File: config.mk
export PLATFORM = ihp-sg13g2
export DESIGN_NAME = dmem_responder
export DESIGN_NICKNAME = d
export VERILOG_FILES = /design/src/rtl/dmem_responder.sv
export SDC_FILE = /design/constraint.sdc
export NUM_CORES = 1
export LEC_CHECK = 0
export BUFFER_PORTS_ARGS = -buffer_cell sg13g2_buf_2
export CAP_MARGIN = 25
export CORE_MARGIN = 22
export CORE_UTILIZATION = 45
export CTS_BUF_LIST = sg13g2_buf_4 sg13g2_buf_8
export DETAILED_ROUTE_END_ITERATION = 10
export PLACE_DENSITY = 0.61
export SLEW_MARGIN = 20
export SYNTH_ARGS = -nofsm -noshare
export SYNTH_HDL_FRONTEND = slang
export SYNTH_SLANG_ARGS = --single-unit
export TNS_END_PERCENT = 10
File: constraint.sdc
create_clock -name clk -period 2 [get_ports clk]
set_clock_uncertainty 0.05 [all_clocks]
set_input_delay 0.3 -clock clk [delete_from_list [all_inputs] [get_ports clk]]
set_output_delay 0.3 -clock clk [all_outputs]
set_load 0.02 [all_outputs]
File: src/rtl/dmem_responder.sv
// Data-memory responder: accepts a held load/store request, waits WAIT_STATES
// cycles, performs the access on a word array or MMIO pair, then pulses ready.
module dmem_responder #(
  parameter int unsigned DEPTH       = 16,
  parameter int unsigned WAIT_STATES = 2,
  parameter logic [15:0] IO_OUT_ADDR = 16'hFF00,
  parameter logic [15:0] IO_IN_ADDR  = 16'hFF01
) (
  input  logic        clk,
  input  logic        reset,
  input  logic        mem_read,
  input  logic        mem_write,
  input  logic [15:0] addr,
  input  logic [15:0] wdata,
  input  logic [15:0] io_in,
  output logic [15:0] rdata,
  output logic        ready,
  output logic        busy,
  output logic [15:0] io_out,
  output logic        err,
  output logic [1:0]  state
);
  localparam int unsigned AW = (DEPTH > 1) ? $clog2(DEPTH) : 1;
  localparam logic [3:0] CNT_INIT = (WAIT_STATES == 0) ? 4'd0 : 4'(WAIT_STATES - 1);

  typedef enum logic [1:0] {S_IDLE = 2'd0, S_WAIT = 2'd1, S_RESP = 2'd2} state_t;

  state_t      cur, nxt;
  logic [3:0]  cnt;
  logic [15:0] addr_q, wdata_q;
  logic        rd_q, wr_q;
  logic [15:0] mem [DEPTH];

  logic        accept, access;
  logic [15:0] a_addr, a_wdata;
  logic        a_rd, a_wr;
  logic        in_array, is_out, is_in;
  logic [AW-1:0] idx;

  assign state = cur;

  always_ff @(posedge clk) begin
    if (reset) cur <= S_IDLE;
    else       cur <= nxt;
  end

  always_comb begin
    nxt = cur;
    case (cur)
      S_IDLE:  if (mem_read | mem_write) nxt = (WAIT_STATES == 0) ? S_RESP : S_WAIT;
      S_WAIT:  if (cnt == 4'd0) nxt = S_RESP;
      S_RESP:  nxt = S_IDLE;
      default: nxt = S_IDLE;
    endcase
  end

  // With zero wait states the access happens on the acceptance edge itself,
  // so the live request inputs are used instead of the captured copies.
  always_comb begin
    accept   = (cur == S_IDLE) && (mem_read | mem_write);
    access   = (accept && (WAIT_STATES == 0)) || ((cur == S_WAIT) && (cnt == 4'd0));
    a_addr   = (cur == S_IDLE) ? addr      : addr_q;
    a_wdata  = (cur == S_IDLE) ? wdata     : wdata_q;
    a_rd     = (cur == S_IDLE) ? mem_read  : rd_q;
    a_wr     = (cur == S_IDLE) ? mem_write : wr_q;
    in_array = a_addr < 16'(DEPTH);
    is_out   = a_addr == IO_OUT_ADDR;
    is_in    = a_addr == IO_IN_ADDR;
    idx      = a_addr[AW-1:0];
  end

  always_ff @(posedge clk) begin
    if (reset) begin
      cnt     <= 4'd0;
      addr_q  <= 16'h0;
      wdata_q <= 16'h0;
      rd_q    <= 1'b0;
      wr_q    <= 1'b0;
      ready   <= 1'b0;
      busy    <= 1'b0;
      rdata   <= 16'h0;
      io_out  <= 16'h0;
      err     <= 1'b0;
    end else begin
      ready <= (nxt == S_RESP);
      busy  <= (nxt != S_IDLE);
      if (accept) begin
        addr_q  <= addr;
        wdata_q <= wdata;
        rd_q    <= mem_read;
        wr_q    <= mem_write;
        cnt     <= CNT_INIT;
      end else if ((cur == S_WAIT) && (cnt != 4'd0)) begin
        cnt <= cnt - 4'd1;
      end
      if (access) begin
        if (a_rd && a_wr) begin
          err <= 1'b1;
        end else if (a_rd) begin
          if (in_array)    rdata <= mem[idx];
          else if (is_out) rdata <= io_out;
          else if (is_in)  rdata <= io_in;
          else begin
            rdata <= 16'h0;
            err   <= 1'b1;
          end
        end else if (a_wr && !in_array) begin
          if (is_out) io_out <= a_wdata;
          else        err    <= 1'b1;
        end
      end
    end
  end

  // Array storage is deliberately left out of reset.
  always_ff @(posedge clk) begin
    if (!reset && access && a_wr && !a_rd && in_array) mem[idx] <= a_wdata;
  end

endmodule

==> flow_summary.json <==
{
  "synth.distinct_cells": 31,
  "holdPathEnd": "wdata_q[1]",
  "min-delay-start": "wdata[1]",
  "viasPerCell": 5.90,
  "worstSetupPathType": "flip-flop to flip-flop",
  "die_width_um": 292,
  "power_mw": 14.0,
  "port_buffers": 88,
  "route.metal3.wl_um": 27200,
  "cp_max_fo": 8,
  "synthCells": 1571,
  "period_share_pct": 94.6,
  "dpl-instance-area_mm2": 0.0318,
  "drt_wl_total_um": 60800,
  "final_cells": 2152,
  "dr.pass1.iters": 5,
  "chipHeight_um": 292,
  "initial_core_util_pct": 45.4,
  "synth_most_common_cell": "nand2_1",
  "r2r-end": "mem[3][11]",
  "synth_area_mm2": 0.0276,
  "rsz0062_at_grt": "no",
  "ff2ff_path_depth": 10,
  "cpMostUsedCell": "buf_2",
  "cts.htree.levels": 3,
  "dieArea_mm2": 0.0851,
  "wl_metal2_um": 32000,
  "grt_usage_pct": 9.18,
  "clk_pin_slew_ns": 0.03,
  "whs_ns": 0.134,
  "slowest_delay_ns": 0.25,
  "startpoint_type": "flip-flop",
  "root_buffer": "buf_8",
  "cts.sinks": 330,
  "fin_tns_setup_ns": 0,
  "std_cell_rows": 65,
  "post-dp-hpwl_um": 47900,
  "power_density_mw_per_mm2": 422,
  "crit_chain": "nor4_1 -> nand4_1 -> a221oi_1 -> buf_2 -> buf_2 -> nand3b_1 -> buf_1 -> buf_8 -> nand2_1 -> o21ai_1",
  "hold_viol_final": 0,
  "holdPathStages": 3,
  "reg2reg_setup_slack_ns": 0.11,
  "leakage_nw": 1890,
  "drt_iter0_markers": 601,
  "ys_seq_area_share_pct": 58.5,
  "synth_seq_cells": 330,
  "drive_above_1_share_pct": 13.8,
  "highest_layer": "Metal4",
  "antenna_cells": 0,
  "max-vdd-ir-drop_uv": 20400,
  "cts_tree": "done",
  "maxCapViolations": 0,
  "final_area_mm2": 0.0331,
  "yosys-top-cells-count": "nand2_1 (345), dfrbpq_1 (330), o21ai_1 (276)",
  "ant_nets": 0,
  "overflow": 0,
  "gp_congestion": 0.480,
  "slowest_stage": "nor4_1",
  "r2r_start": "addr_q[15]",
  "synth_top_area_share_pct": 58.5,
  "n_tap_cell": 0,
  "syn2layout_area_growth_pct": 20.0,
  "cp.arrival_ns": 2.01,
  "final_net_count": 2199,
  "synth_ff_type": "dfrbpq_1",
  "cp-end-kind": "flip-flop",
  "cts_buffer_depth": 3,
  "clock_latency_ns": 0.30,
  "status": "finished, final reports clean",
  "worstMarginPinSlew_ns": 0.446,
  "grt_pass1_wl_um": 90900,
  "grt_max_degree": 9,
  "hp-class": "primary input to flip-flop",
  "antenna_found_initial": 0,
  "route.detailed.drc": 0,
  "setup_viol": 0,
  "max_slew_margin_pct": 82.2,
  "wl_metal4_um": 1640,
  "vias": 12700,
  "synth.area.top_cells": "dfrbpq_1 (59%), nand2_1 (9.1%), o21ai_1 (9.1%), a22oi_1 (5.0%), a21oi_1 (4.7%)",
  "crit_required_ns": 2.12,
  "grt_pass1_vias": 12900,
  "yosys_warnings": 1,
  "post-synth-top-area-cell": "dfrbpq_1",
  "fanout_violations": 0,
  "cts_buffers": 51,
  "syn_area_per_cell_um2": 17.6,
  "core_mm2": 0.0609,
  "pin_count": 89,
  "maxSlewViolCount": 0,
  "min_period_ns": 1.89,
  "wl_per_cell_um": 28.3,
  "dp.cells": 2094,
  "cts_setup_buffers": 0,
  "max_clock_freq_ghz": 0.529
}
## layer usage
metal	vias up	global-route usage (%)
Metal5	-	0
Metal4	0	0.00507
Metal3	232	15.1
Metal2	5843	22.3
Metal1	6627	-
## worst max-delay path, delay by kind of cell, from the launching register on
| family | cells | cell delay, ns |
|---|---|---|
| AND/OR/NAND/NOR | 4 | 0.72 |
| buffers and inverters | 4 | 0.53 |
| AO/OA/AOI/OAI | 2 | 0.27 |
| flip-flops | 1 | 0.19 |
## sequential cells by signal (all words and copies together) (netlist names)
| register | count |
|---|---|
| err | 1 |
| wr_q | 1 |
| state | 2 |
| mem | 256 |
| busy | 1 |
| addr_q | 16 |
| io_out | 16 |
| rd_q | 1 |
| wdata_q | 16 |
| cnt | 4 |
| rdata | 16 |
## power by group
group          internal (mW)  total, mW  switching [mW]
Sequential              9.06       9.10          0.0457
Clock                   2.11       3.80            1.69
Combinational          0.318       1.08           0.764
Total                   11.5       14.0            2.50
## layout by cell type, fill, tap and decap left out, types with 55 or more instances in the layout
master    instances
nand2_1         345
dfrbpq_1        330
buf_4            55
a22oi_1         128
buf_2           149
a21oi_1         142
o21ai_1         276
tiehi           330
buf_8            66
buf_1           140
## cell type report
cell class / instances / area, µm²
clock buffer: 57 / 1340
clock inverter: 1 / 18.1
fill: 3379 / 27700
inverter: 5 / 29.0
multi-input combinational: 1076 / 9810
sequential: 330 / 16200
tie: 330 / 2400
timing repair buffer: 353 / 3380
## per-stage QoR
stage	utilization [%]	worst slack, ns
finish	54.5	0.109
global placement	52.2	0.0532
floorplan	-	0.482
global route	54.5	0.0303
detailed placement	52.2	0.0514
CTS	54.4	0.0577
## cells by family (layout without fill, tap and decap cells)
kind of cell | Yosys count | count (layout) | synth area share (%)
AO/OA/AOI/OAI | 601 | 601 | 21.5
AND/OR/NAND/NOR | 470 | 470 | 13.6
flip-flops | 330 | 330 | 58.5
buffers and inverters | 164 | 416 | 6.04
multiplexers | 4 | 4 | 0.263
other | 1 | 330 | 0.0263
XOR/XNOR | 1 | 1 | 0.0525
## worst max-delay path by stage
stage / cells after the start / end / slack [ns] / from
after detailed placement: 10 / rdata[9] / 0.05 / addr[1]
after global routing: 11 / mem[3][11] / 0.03 / state[0]
after floorplan: 11 / mem[6][15] / 0.48 / state[1]
after global placement: 10 / rdata[2] / 0.05 / state[1]
after CTS: 11 / mem[3][11] / 0.06 / state[0]
final: 10 / mem[3][11] / 0.11 / addr_q[15]
## what timing repair did
action	4_1_cts	5_1_grt
gates resized for setup	0	8
hold buffers	0	0
endpoints found under the setup margin	0	131
(Power assumes the default switching activity.)
